===== src/rtl/upsample_pkg.sv =====
// Shared types and helpers for the upsample scheduler.
// State encoding, data width and ratio legality check.
package upsample_pkg;

  localparam int US_IL  = 4;
  localparam int US_FL  = 16;
  localparam int DATA_W = US_IL + US_FL;

  typedef enum logic [2:0] {
    S_IDLE,
    S_FETCH,
    S_LOAD,
    S_RUN,
    S_STORE,
    S_DONE,
    S_ERR
  } state_e;

  // Legal ratio: integer-only, nonzero power of two.
  function automatic logic ratio_ok(
    input logic [31:0] int_part,
    input logic        frac_nz
  );
    return (int_part != 32'd0) &&
           ((int_part & (int_part - 32'd1)) == 32'd0) &&
           !frac_nz;
  endfunction

endpackage


===== src/rtl/upsample_watchdog.sv =====
// Run-phase watchdog for the upsample datapath.
// Counts enabled cycles; flags the cycle the count reaches MAX_RUN.
module upsample_watchdog #(
  parameter int MAX_RUN = 64
) (
  input  logic clk,
  input  logic rst_n,
  input  logic clr,
  input  logic en,
  output logic expire
);

  localparam int CW = $clog2(MAX_RUN + 1);

  logic [CW-1:0] cnt_q;
  logic [CW-1:0] cnt_d;

  // Next count: clear wins, otherwise saturating increment.
  always_comb begin
    cnt_d = cnt_q;
    if (clr) begin
      cnt_d = '0;
    end else if (en && (cnt_q != CW'(MAX_RUN))) begin
      cnt_d = cnt_q + CW'(1);
    end
  end

  // Counter register.
  always_ff @(posedge clk) begin
    if (!rst_n) begin
      cnt_q <= '0;
    end else begin
      cnt_q <= cnt_d;
    end
  end

  assign expire = en && !clr && (cnt_q == CW'(MAX_RUN - 1));

endmodule


===== src/rtl/upsample_scheduler.sv =====
// Job sequencer for the upsample interpolation datapath.
// Fetches, runs and stores one tile at a time over a job.
module upsample_scheduler
  import upsample_pkg::*;
#(
  parameter int IL      = US_IL,
  parameter int FL      = US_FL,
  parameter int SIZE    = 4,
  parameter int AW      = 16,
  parameter int TW      = 8,
  parameter int MAX_RUN = 64
) (
  input  logic             clk,
  input  logic             rst_n,
  input  logic             cfg_valid,
  output logic             cfg_ready,
  input  logic [AW-1:0]    cfg_src_addr,
  input  logic [AW-1:0]    cfg_dst_addr,
  input  logic [TW-1:0]    cfg_tiles,
  input  logic [IL+FL-1:0] cfg_ratio,
  output logic             rd_req,
  output logic [AW-1:0]    rd_addr,
  input  logic             rd_gnt,
  output logic             wr_req,
  output logic [AW-1:0]    wr_addr,
  input  logic             wr_gnt,
  output logic             us_en,
  output logic             us_input_ready,
  output logic [IL+FL-1:0] us_k,
  input  logic             us_done,
  output logic             busy,
  output logic             job_done,
  output logic             err
);

  localparam int DW = IL + FL;

  if (SIZE < 1) begin : g_size_chk
    $error("SIZE must be positive");
  end

  state_e        state_q, state_d;
  logic [AW-1:0] src_q, src_d;
  logic [AW-1:0] dst_q, dst_d;
  logic [TW-1:0] tiles_q, tiles_d;
  logic [DW-1:0] ratio_q, ratio_d;
  logic [TW-1:0] cnt_q, cnt_d;

  logic          wd_clr;
  logic          wd_en;
  logic          wd_exp;
  logic          cfg_ok;
  logic [IL-1:0] k_int;

  assign k_int  = ratio_q[DW-1:FL];
  assign cfg_ok = ratio_ok(32'(cfg_ratio[DW-1:FL]),
                           |cfg_ratio[FL-1:0]) &&
                  (cfg_tiles != '0);
  assign wd_clr = (state_q == S_LOAD);
  assign wd_en  = (state_q == S_RUN);

  upsample_watchdog #(
    .MAX_RUN (MAX_RUN)
  ) u_wd (
    .clk    (clk),
    .rst_n  (rst_n),
    .clr    (wd_clr),
    .en     (wd_en),
    .expire (wd_exp)
  );

  // Next state, job latches and Moore outputs.
  always_comb begin
    state_d        = state_q;
    src_d          = src_q;
    dst_d          = dst_q;
    tiles_d        = tiles_q;
    ratio_d        = ratio_q;
    cnt_d          = cnt_q;
    cfg_ready      = 1'b0;
    rd_req         = 1'b0;
    rd_addr        = '0;
    wr_req         = 1'b0;
    wr_addr        = '0;
    us_en          = 1'b0;
    us_input_ready = 1'b0;
    job_done       = 1'b0;
    err            = 1'b0;
    unique case (state_q)
      S_IDLE: begin
        cfg_ready = 1'b1;
        if (cfg_valid) begin
          src_d   = cfg_src_addr;
          dst_d   = cfg_dst_addr;
          tiles_d = cfg_tiles;
          ratio_d = cfg_ratio;
          cnt_d   = '0;
          state_d = cfg_ok ? S_FETCH : S_ERR;
        end
      end
      S_FETCH: begin
        rd_req  = 1'b1;
        rd_addr = src_q + AW'(cnt_q);
        if (rd_gnt) begin
          state_d = S_LOAD;
        end
      end
      S_LOAD: begin
        us_en          = 1'b1;
        us_input_ready = 1'b1;
        state_d        = S_RUN;
      end
      S_RUN: begin
        us_en = 1'b1;
        if (us_done) begin
          state_d = S_STORE;
        end else if (wd_exp) begin
          state_d = S_ERR;
        end
      end
      S_STORE: begin
        wr_req  = 1'b1;
        wr_addr = dst_q + AW'(cnt_q) * AW'(k_int);
        if (wr_gnt) begin
          cnt_d   = cnt_q + TW'(1);
          state_d = (cnt_q == tiles_q - TW'(1)) ?
                    S_DONE : S_FETCH;
        end
      end
      S_DONE: begin
        job_done = 1'b1;
        state_d  = S_IDLE;
      end
      S_ERR: begin
        err     = 1'b1;
        state_d = S_IDLE;
      end
      default: begin
        state_d = S_IDLE;
      end
    endcase
  end

  // State and job registers.
  always_ff @(posedge clk) begin
    if (!rst_n) begin
      state_q <= S_IDLE;
      src_q   <= '0;
      dst_q   <= '0;
      tiles_q <= '0;
      ratio_q <= '0;
      cnt_q   <= '0;
    end else begin
      state_q <= state_d;
      src_q   <= src_d;
      dst_q   <= dst_d;
      tiles_q <= tiles_d;
      ratio_q <= ratio_d;
      cnt_q   <= cnt_d;
    end
  end

  assign busy = (state_q != S_IDLE);
  assign us_k = ratio_q;

endmodule

===== config.mk =====
export PLATFORM = asap7
export DESIGN_NAME = upsample_scheduler
export DESIGN_NICKNAME = d
export VERILOG_FILES = /design/src/rtl/upsample_pkg.sv /design/src/rtl/upsample_watchdog.sv /design/src/rtl/upsample_scheduler.sv
export SDC_FILE = /design/constraint.sdc
export NUM_CORES = 1
export LEC_CHECK = 0
export ABC_CLOCK_PERIOD_IN_PS = 886
export BUFFER_PORTS_ARGS = -buffer_cell BUFx4_ASAP7_75t_R
export CORE_MARGIN = 1
export CORE_UTILIZATION = 30
export CORNER = TC
export DETAILED_ROUTE_END_ITERATION = 10
export PLACE_DENSITY_LB_ADDON = 0.3
export SLEW_MARGIN = 20
export SYNTH_ARGS = -nofsm -noshare
export SYNTH_HDL_FRONTEND = slang
export SYNTH_SLANG_ARGS = --single-unit

===== constraint.sdc =====
# times in ps, capacitances in fF
create_clock -name clk -period 886 [get_ports clk]
set_input_delay 44.3 -clock clk [delete_from_list [all_inputs] [get_ports clk]]
set_output_delay 44.3 -clock clk [all_outputs]
set_load 0.5 [all_outputs]

## After elaboration in Yosys (flattened, before gate mapping)

Index checks and enable logic that the tools add are counted.

- Add/subtract/negate cells: 6
- Multipliers: 1
- Eq/ne operators: 13
- Muxes and demuxes: 20
- Bitwise operators: 2
- Reductions and logical operators: 20

Operator list:

| kind | count |
|---|---|
| $and A4 B32 Y32 | 1 |
| $logic_not A32 Y1 | 1 |
| $mux W16 | 2 |
| $mux W3 | 7 |
| $add A16 B12 Y16 | 1 |
| $add A16 B8 Y16 | 1 |
| $mux W8 | 2 |
| $pmux W8 S2 | 1 |
| $reduce_or A16 Y1 | 1 |
| $pmux W3 S5 | 1 |
| $mul A8 B4 Y12 | 1 |
| $eq A3 B3 Y1 const B | 3 |
| $add A8 B1 Y8 const B | 1 |
| $eq A8 B8 Y1 | 1 |
| $reduce_bool A8 Y1 | 1 |
| $sub A8 B1 Y8 const B | 1 |
| $add A7 B1 Y7 const B | 1 |
| $eq A7 B6 Y1 const B | 1 |
| $mux W1 | 7 |
| $ne A7 B7 Y1 const B | 1 |
| $eq A3 B2 Y1 const B | 2 |
| $logic_and A1 B1 Y1 | 6 |
| $ne A2 B2 Y1 const B | 3 |
| $sub A4 B1 Y5 const B | 1 |
| other kinds (12) | 14 |

- Flip-flop bits (word level): 78
- Bits of input ports: 66
- Output and inout bits: 60
- Logic and storage cells: 69

## Longest topological paths before layout

Gate-level depths: netlist of run 1.

- Word-level depth: 9
- Depth in mapped cells: 17
- Mapped depth without buffers: 16

## By module

From an unflattened synthesis of run 1, not the netlist that was laid out.

- Cell total of the unflattened synthesis: 649
- Area total of the unflattened synthesis: 80.773 sq um

Modules (own cells, without submodules):

| module | times used | cells each | area an instance (sq um) | seq. area each (sq um) |
|---|---|---|---|---|
| upsample_scheduler | 1 | 606 | 74.722 | 20.704 |
| upsample_watchdog | 1 | 43 | 6.051 | 2.041 |

## Least setup slack after synthesis of run 1

OpenSTA, ideal clock, no wires.

- Path type: register to output
- From: register cnt_q[2]
- To: output port wr_addr[13]
- Data arrival time: 558.1 ps
- Required time: 841.7 ps
- Path slack: 283.6 ps
- Stages on the path, launching flop included: 15
- Buffers on the path: 1
- Cells stage by stage: DFFHQNx1 -> BUFx2 -> NOR2x1 -> XNOR2x2 -> XNOR2x2 -> FAx1 -> INVx1 -> FAx1 -> AND2x2 -> OA211x2 -> AOI221x1 -> AO31x2 -> AO32x1 -> XNOR2x2 -> AND2x2

- Longest elaborated chain between the ends: 3

Ends and longest elaborated chain:

| item | RTL line | text |
|---|---|---|
| start: declaration | upsample_scheduler.sv:47 | `logic [TW-1:0] cnt_q, cnt_d;` |
| start signal: assignment | upsample_scheduler.sv:159 | `cnt_q <= cnt_d;` |
| $mul A8 B4 Y12 | upsample_scheduler.sv:123 | `wr_addr = dst_q + AW'(cnt_q) * AW'(k_int);` |
| $add A16 B12 Y16 | upsample_scheduler.sv:123 |  |
| $mux W16 | upsample_scheduler.sv:89 | `unique case (state_q)` |
| end: declaration | upsample_scheduler.sv:25 | `output logic [AW-1:0] wr_addr,` |

No other way between the ends.

## Worst setup path in the final report of run 1

- From: register cnt_q[3]
- To: output port wr_addr[13]

The elaborated chain is that of the path after synthesis.

==> results of run 1 <==
layer usage:
| metal | global-route usage, % | up-vias |
|---|---|---|
| M6 | 0 | 0 |
| M1 | - | 2279 |
| M5 | 1.98 | 0 |
| M3 | 12.3 | 295 |
| M4 | 3.82 | 64 |
| M2 | 15.2 | 3130 |
| M7 | 0 | - |
area by class of cell:
| cell class | count | area [sq um] |
|---|---|---|
| Clock buffer | 11 | 1.47 |
| Clock inverter | 5 | 0.467 |
| Fill cell | 1286 | 163 |
| Inverter | 74 | 3.24 |
| Multi-Input combinational cell | 442 | 49.8 |
| Sequential cell | 78 | 22.7 |
| Tap cell | 118 | 3.44 |
| Timing Repair Buffer | 127 | 13.0 |
cells in the mapped netlist, types with 2 or more instances:
| cell type | count |
|---|---|
| OAI21x1 | 8 |
| NOR2x1 | 33 |
| AND2x2 | 31 |
| OR5x1 | 4 |
| OA211x2 | 70 |
| AO22x1 | 2 |
| BUFx3 | 2 |
| AOI211x1 | 2 |
| XNOR2x2 | 34 |
| AOI21x1 | 4 |
| AO21x1 | 40 |
| AND4x1 | 7 |
| NAND2x1 | 52 |
| AND3x1 | 30 |
| BUFx6f | 2 |
| OR2x2 | 22 |
| OR4x1 | 9 |
| AO32x1 | 2 |
| OR3x1 | 15 |
| MAJx2 | 16 |
| OA21x2 | 10 |
| XOR2x2 | 16 |
| DFFHQNx1 | 78 |
| BUFx2 | 37 |
| INVx1 | 74 |
| FAx1 | 24 |
layout by cell type, fill, tap and decap left out, types with 8 or more instances in the layout:
master,synthesis,final
FAx1,24,24
AND2x2,31,31
OA21x2,10,10
BUFx4,0,134
OR4x1,9,9
AO21x1,40,40
INVx1,74,74
XNOR2x2,34,34
MAJx2,16,16
OR2x2,22,22
NOR2x1,33,33
AND3x1,30,30
DFFHQNx1,78,78
OR3x1,15,15
OAI21x1,8,8
NAND2x1,52,52
OA211x2,70,70
XOR2x2,16,16
worst max path at each step:
stage,from,to,slack [ps],depth (start not counted)
after floorplan,cnt_q[2],wr_addr[13],284,14
after global placement,cnt_q[3],wr_addr[13],218,14
after detailed placement,cnt_q[2],wr_addr[13],212,14
after CTS,cnt_q[2],wr_addr[13],135,14
after global routing,cnt_q[3],wr_addr[13],102,14
final,cnt_q[3],wr_addr[13],139,14
worst max-delay path: stages, from the launching register on:
cell and delay, ps:
DFFHQNx1 95, NOR2x1 35, XNOR2x2 36, XNOR2x2 36, FAx1 39, INVx1 18, FAx1 116, AND2x2 47
OA211x2 32, AOI221x1 31, AO31x2 31, AO32x1 35, XNOR2x2 39, AND2x2 19, BUFx4 25
flip-flops by register name, summed over array words and instances, names as in the netlist:
signal / cells
cnt_q: 8
dst_q: 16
src_q: 16
state_q: 3
tiles_q: 8
u_wd.cnt_q: 7
us_k: 20
cells by family after synthesis:
kind of cell,Yosys count,synth area share (%)
adders and majority gates,40,8.87
xor gates and xnor gates,51,10.4
DFF,78,28.8
and+or+nand+nor,208,23.8
AOI/OAI and AO/OA,143,20.0
buffers and inverters,115,8.11
power breakdown:
part	switching (mW)	leakage [nW]	internal (mW)	total [mW]
combinational	0.108	71.6	0.133	0.242
clock	0.0422	2.49	0.0347	0.0769
sequential	0.0321	17.5	0.154	0.187
total	0.183	91.5	0.323	0.505
per-stage QoR:
stage	utilization [%]	std cells	instance area (sq um)	power, mW
2_1_floorplan	-	635	78.9	0.381
3_3_place_gp	35.8	839	92.2	0.435
3_5_place_dp	35.8	839	92.2	0.435
4_1_cts	36.6	855	94.1	0.509
5_1_grt	36.6	855	94.1	0.527
6_report	36.6	855	94.1	0.505
==> impl_metrics.csv, run 1 <==
group,metric,value,unit
routing,firstDrtPassIters,4,
grt,grt.overflow.total,0,
yosys,synth_area_leaders,"DFFHQNx1 (29%), OA211x2 (10%), XNOR2x2 (6.9%)",
flow_run,maxCapViolCount,0,
cts,cts_root_buf,"BUFx4",
floorplan,pin_count,126,
yosys,avgSynthCellArea,0.124,sq um
yosys,postSynthCellCount,635,
cells_and_area,n_antenna_cell,0,
cts,clock_latency,66,ps
timing,fin_tns_setup,0,ps
yosys,synthArstFlopShare,0,%
cts,cts_tree,"built",
min_path,hold_start,"cfg_src_addr[3]",
floorplan,die_h,18.2,um
power_and_ir_drop,p_leak,91.5,nW
floorplan,initial_core_util,30.7,%
timing,worst_pin_slew,182,ps
grt,grt_pass1_wl,2.82,mm
power_and_ir_drop,p_per_area,5370,nW/um^2
yosys,synth_nets,725,
cts,h-tree-depth,3,
worst_setup_path,r2r-end,"dst_q[2]",
yosys,synth_flop_cell,"DFFHQNx1",
cts,cts_sinks,78,
timing,min_period_over_period,84.3,%
cts,numCtsBuffers,9,
yosys,yosys_warnings,1,
cts,cts.repair.resized,0,
yosys,synth_cell_types,37,
worst_setup_path,critical_path_class,"reg2out",
routing,wl_m3,793,um
min_path,hold_path.class,"in2reg",
timing,hold_viol,0,
yosys,ys_seq_area_share,28.8,%
worst_setup_path,end_kind,"primary output",
timing,holdWs,13.6,ps
floorplan,core_area,257,sq um
floorplan,num_rows,59,
cells_and_area,area_growth,19.3,%
routing,routed_via_density,6.75,
cts,clockBufferDepth,2,
outcome,status,"complete, no violations",
cts,holdBufCountCts,0,
timing,drv_slew,0,
timing,clock-skew-final,3.80,ps
grt,first_global_vias,5508,
routing,drt-m2-wl,709,um
timing,fin_crit,747,ps
cts,post-cts-setup-buffers,0,
routing,drt.antenna.violating_nets,0,
worst_setup_path,rrSetupSlack,387,ps
placed_design,gp_congestion,0.538,
placed_design,dpl.hpwl,1.35,mm
cells_and_area,fin_nets,822,
yosys,ys_seq_elements,78,
timing,rsz0062_at_grt,"false",
cells_and_area,layout-drive-gt1-share,46.9,%
worst_setup_path,r2r-start,"state_q[2]",
routing,routed_wl,1.79,mm
min_path,holdPathStages,2,
cts,path_clk_slew,27,ps
routing,drc_errors,0,
yosys,post_synth_instance_area,78.9,sq um
routing,wl_per_cell,2.09,um
worst_setup_path,arrival,703,ps
worst_setup_path,cp_max_fo,10,
grt,grt_max_degree,76,
worst_setup_path,start_kind,"flip-flop",
routing,top_layer,"M5",
floorplan,die_area,332,sq um
yosys,yosys.area.top_type,"DFFHQNx1",
placed_design,place_worst_setup_slack,212,ps
routing,vias,5768,
grt,grt.total_usage,6.73,%
timing,slew_headroom,43.1,%
floorplan,die_w,18.2,um
worst_setup_path,r2r_cells,8,
yosys,netlist.area_leader.share,28.8,%
worst_setup_path,required,842,ps
timing,worst_slack,139,ps
timing,finalSetupViolCount,0,
routing,route.m4.wl,212,um
timing,fmax,1.34,GHz
placed_design,io_buffers,125,
min_path,min_to,"src_q[3]",
routing,drt_iter0_drc,75,
power_and_ir_drop,vdd_drop_max,1.38,mV
Note: power is estimated with default switching activity, not from simulation.
==> run 2: changes to the inputs <==
Settings changed: ABC_CLOCK_PERIOD_IN_PS 886 to 740.
Clock period 886 ps to 740 ps, I/O delays scaled along.
==> run 2 against run 1 <==
  * Via count decreased by 0.49%
  * Clock power increased by 23%
  * Sequential share of layout area decreased by 0.10 points
  * Largest cell class unchanged
==> impl_metrics.csv, run 2 (synthesis gave the netlist of run 1 again) <==
group,metric,value,unit
outcome,status,"complete, no violations",
min_path,hold_start,"cfg_dst_addr[5]",
timing,hold_viol,0,
worst_setup_path,startpoint,"cnt_q[1]",
routing,routed_via_density,6.66,
cts,clockBufferDepth,2,
cells_and_area,layout-drive-gt1-share,48.3,%
power_and_ir_drop,vdd_drop_max,1.66,mV
routing,drc_errors,0,
power_and_ir_drop,p_leak,93.3,nW
placed_design,io_buffers,125,
grt,grt.overflow.total,0,
worst_setup_path,arrival,674,ps
cts,clock_latency,66,ps
placed_design,place_worst_setup_slack,71.2,ps
flow_run,maxCapViolCount,0,
timing,min_period_over_period,96.1,%
worst_setup_path,end_kind,"primary output",
cts,cts_tree,"built",
routing,drt_iter0_drc,98,
floorplan,num_rows,59,
cts,cts_root_buf,"BUFx4",
cells_and_area,largest_reg_flops,20,
cells_and_area,fill_cells,1298,
routing,routed_wl,1.76,mm
floorplan,core_area,257,sq um
routing,firstDrtPassIters,4,
grt,grt_max_degree,79,
cts,cts_sinks,78,
cells_and_area,area_growth,20.3,%
routing,wl_per_cell,2.05,um
cells_and_area,fin_nets,829,
worst_setup_path,start_kind,"flip-flop",
timing,rsz0062_at_grt,"false",
worst_setup_path,cp_max_fo,9,
timing,drv_slew,0,
cts,path_clk_slew,28,ps
timing,holdWs,6.26,ps
timing,fin_tns_setup,0,ps
worst_setup_path,r2r-start,"state_q[2]",
floorplan,die_area,332,sq um
cells_and_area,layout_commonest_cell,"BUFx4",
timing,fmax,1.41,GHz
timing,finalSetupViolCount,0,
timing,worst_slack,28.6,ps
timing,clock-skew-final,4.67,ps
worst_setup_path,required,703,ps
grt,grt.total_usage,6.66,%
min_path,hold_path.class,"in2reg",
floorplan,die_w,18.2,um
grt,first_global_vias,5595,
grt,grt_pass1_wl,2.80,mm
worst_setup_path,critical_path_class,"reg2out",
floorplan,pin_count,126,
cts,numCtsBuffers,9,
floorplan,die_h,18.2,um
routing,drt.antenna.violating_nets,0,
timing,fin_crit,711,ps
cells_and_area,final_cell_mix,"BUFx4 (134), INVx1 (74), DFFHQNx1 (72)",
routing,vias,5740,
cells_and_area,final_util,36.9,%
cells_and_area,n_antenna_cell,0,
floorplan,initial_core_util,30.7,%
placed_design,dpl.hpwl,1.33,mm
placed_design,gp_congestion,0.533,
timing,slew_headroom,50.0,%
cts,h-tree-depth,3,
timing,worst_pin_slew,160,ps
cts,holdBufCountCts,0,
power_and_ir_drop,p_per_area,6420,nW/um^2
run 2: layout make-up:
type	instances	area, sq um	share of cell area [%]
repair buffers	134	13.6	14.3
well taps	118	3.44	3.63
multi-input cells	442	49.8	52.4
flip-flops and latches	78	22.8	24.1
clock inverters	5	0.452	0.476
clock buffers	11	1.56	1.64
inverters	74	3.24	3.41
run 2: worst max-delay path, cell delays in order, from the launching register on:
cell and delay, ps:
DFFHQNx2 85, INVx1 32, FAx1 37, MAJx2 37, MAJx2 30, INVx1 14
FAx1 26, MAJx2 36, MAJx2 30, FAx1 30, INVx1 22, OR3x1 42
OR3x1 43, OR3x1 40, OR2x2 29, XOR2x2 33, AND2x2 19, BUFx4 23
run 2: repair_timing:
item / CTS / global route
pin swaps: 1 / 1
resized for setup: 0 / 6
cloned: 0 / 0
hold endpoints to repair: 0 / 0
endpoints found under the setup margin: 1 / 2
setup buffers: 2 / 1
run 2: path summary, 6_finish.rpt:
| path | to | slack, ps | cells after the start |
|---|---|---|---|
| max | rd_addr[15] | 29 | 17 |
| max reg2reg | dst_q[1] | 315 | 7 |
| min reg2reg | u_wd.cnt_q[3] | 70 | 2 |
| min | dst_q[5] | 6 | 2 |
run 2: power breakdown:
part / leakage (nW) / internal, mW / switching [mW]
registers: 17.8 / 0.185 / 0.0373
clock network: 2.63 / 0.0446 / 0.0496
logic: 72.9 / 0.161 / 0.131
total: 93.3 / 0.391 / 0.218
run 2: metrics by stage:
stage | total power [mW] | instances | instance area (sq um)
6_report | 0.609 | 862 | 94.9
2_1_floorplan | 0.457 | 635 | 78.9
3_3_place_gp | 0.521 | 843 | 92.5
5_1_grt | 0.636 | 862 | 94.9
3_5_place_dp | 0.521 | 843 | 92.5
4_1_cts | 0.613 | 861 | 94.7
run 2: metal layers:
metal	vias to the layer above	track usage (%)	wire length, um
M5	0	1.87	71
M2	3109	15.0	707
M4	55	4.25	215
M3	283	11.9	768
M6	0	0	0
M1	2293	-	-
M7	-	0	0
==> run 3: changes to the inputs <==
Settings changed: CTS_BUF_LIST set to BUFx8_ASAP7_75t_R.
==> run 3 against run 2 <==
  * Worst hold slack improved by 14 ps
  * Maximum frequency increased by 0.49%
  * Critical path type unchanged
  * Core utilization barely moved
  * First-iteration DRC count is 11% lower
  * Largest cell class unchanged
  * Combinational power about the same
  * Highest routed layer unchanged
==> impl_metrics.csv, run 3 (synthesis gave the netlist of run 1 again) <==
group,metric,value,unit
worst_setup_path,r2r-start,"state_q[2]",
placed_design,dpl.hpwl,1.33,mm
min_path,holdPathStages,2,
grt,grt.overflow.total,0,
cts,cts.repair.resized,0,
routing,drc_errors,0,
worst_setup_path,start_kind,"flip-flop",
routing,drt_iter0_drc,87,
worst_setup_path,crit_slowest_cell,"DFFHQNx1",
min_path,hold_path.class,"in2reg",
cts,numCtsBuffers,9,
grt,grt_max_degree,79,
cells_and_area,area_growth,20.3,%
timing,fin_tns_setup,0,ps
timing,hold_viol,0,
grt,grt_pass1_wl,2.79,mm
worst_setup_path,end_kind,"primary output",
grt,grt.total_usage,6.64,%
worst_setup_path,rrSetupSlack,315,ps
placed_design,io_buffers,125,
timing,fmax,1.41,GHz
cts,clockBufferDepth,2,
min_path,hold_start,"cfg_src_addr[4]",
timing,drv_slew,0,
floorplan,die_area,332,sq um
cts,path_clk_slew,19,ps
timing,finalSetupViolCount,0,
cells_and_area,final_cell_mix,"BUFx4 (125), DFFHQNx1 (78), INVx1 (74)",
routing,routed_via_density,6.65,
floorplan,num_rows,59,
timing,worst_pin_slew,163,ps
worst_setup_path,r2r-end,"dst_q[1]",
timing,rsz0062_at_grt,"false",
cts,cts_tree,"built",
routing,drt.antenna.violating_nets,0,
cts,h-tree-depth,3,
timing,slew_headroom,49.0,%
cts,clock_latency,55,ps
placed_design,gp_congestion,0.533,
grt,first_global_vias,5598,
cells_and_area,largest_reg_flops,20,
worst_setup_path,required,703,ps
min_path,min_to,"src_q[4]",
power_and_ir_drop,vdd_drop_max,1.69,mV
worst_setup_path,arrival,671,ps
power_and_ir_drop,p_per_area,6450,nW/um^2
worst_setup_path,cp_common_cell,"MAJx2",
floorplan,pin_count,126,
floorplan,initial_core_util,30.7,%
routing,vias,5735,
floorplan,die_w,18.2,um
routing,wl_per_cell,2.04,um
worst_setup_path,r2r_cells,7,
worst_setup_path,critPathMaxStageDelay,84,ps
timing,clock-skew-final,3.74,ps
timing,fin_crit,708,ps
routing,firstDrtPassIters,3,
worst_setup_path,cp_max_fo,9,
power_and_ir_drop,p_leak,93.2,nW
cells_and_area,layout_commonest_cell,"BUFx4",
outcome,status,"complete, no violations",
cts,cts_sinks,78,
floorplan,die_h,18.2,um
timing,min_period_over_period,95.7,%
flow_run,maxCapViolCount,0,
worst_setup_path,path_cells,"INVx1 -> FAx1 -> MAJx2 -> MAJx2 -> INVx1 -> FAx1 -> MAJx2 -> MAJx2 -> FAx1 -> INVx1 -> OR3x1 -> OR3x1 -> OR3x1 -> OR2x2 -> XOR2x2 -> AND2x2 -> BUFx4",
worst_setup_path,critical_path_class,"reg2out",
routing,routed_wl,1.76,mm
floorplan,core_area,257,sq um
cells_and_area,n_antenna_cell,0,
cts,cts_root_buf,"BUFx8",
cells_and_area,layout-drive-gt1-share,47.4,%
cells_and_area,final_util,36.9,%
cells_and_area,fin_nets,829,
run 3: cell types whose count changed in the layout (fill, tap and decap cells not counted):
cell,change
BUFx4,-9
BUFx8,+9
DFFHQNx1,+6
DFFHQNx2,-6
BUFx10,-1
BUFx24,-1
INVx2,+1
INVx4,+1
run 3: what timing repair did:
action                                  in CTS  in global routing
endpoints found under the setup margin       0                  2
setup buffers                                0                  3
hold buffers                                 0                  0
run 3: per-layer routing:
| layer | vias to the layer above | GRT usage, % | wire length (um) |
|---|---|---|---|
| M1 | 2293 | - | - |
| M2 | 3125 | 15.0 | 709 |
| M3 | 259 | 11.8 | 763 |
| M4 | 58 | 3.97 | 206 |
| M5 | 0 | 2.13 | 77 |
| M6 | 0 | 0 | 0 |
| M7 | - | 0 | 0 |
run 3: worst max-delay path: cells and delay by family (launching register included):
family        cells  cell delay, ps
xor+xnor          1              33
flops             1              84
simple gates      5             171
buf+inv           4              96
fa+ha+maj         7             230
run 3: power by group:
part | leakage (nW) | switching, mW | internal, mW | total [mW]
Clock | 2.84 | 0.0509 | 0.0460 | 0.0968
Combinational | 72.8 | 0.131 | 0.162 | 0.292
Sequential | 17.5 | 0.0373 | 0.186 | 0.223
Total | 93.2 | 0.219 | 0.393 | 0.612
run 3: how the worst max path moves through the flow:
stage,startpoint,end,slack [ps]
floorplan,cnt_q[2],wr_addr[13],145
global placement,cnt_q[3],wr_addr[13],76
detailed placement,cnt_q[3],wr_addr[13],71
CTS,cnt_q[3],wr_addr[13],8
global route,cnt_q[1],rd_addr[15],5
finish,cnt_q[1],rd_addr[15],32
run 3: layout make-up:
cell class,count,area [sq um]
tap,118,3.44
timing repair buffer,134,13.6
clock inverter,7,0.598
multi-input combinational,442,49.8
sequential,78,22.7
clock buffer,9,1.57
fill,1304,162
inverter,74,3.24
run 3: per-stage QoR:
stage	worst slack, ps	cells	total power [mW]	hold WS, ps	instance area [sq um]
finish	32.0	862	0.612	20.0	95.0
global route	4.66	862	0.639	16.7	95.0
CTS	8.34	859	0.616	17.7	94.7
detailed placement	71.2	843	0.521	70.2	92.5
global placement	76.3	843	0.521	69.5	92.5
floorplan	145	635	0.457	56.4	78.9
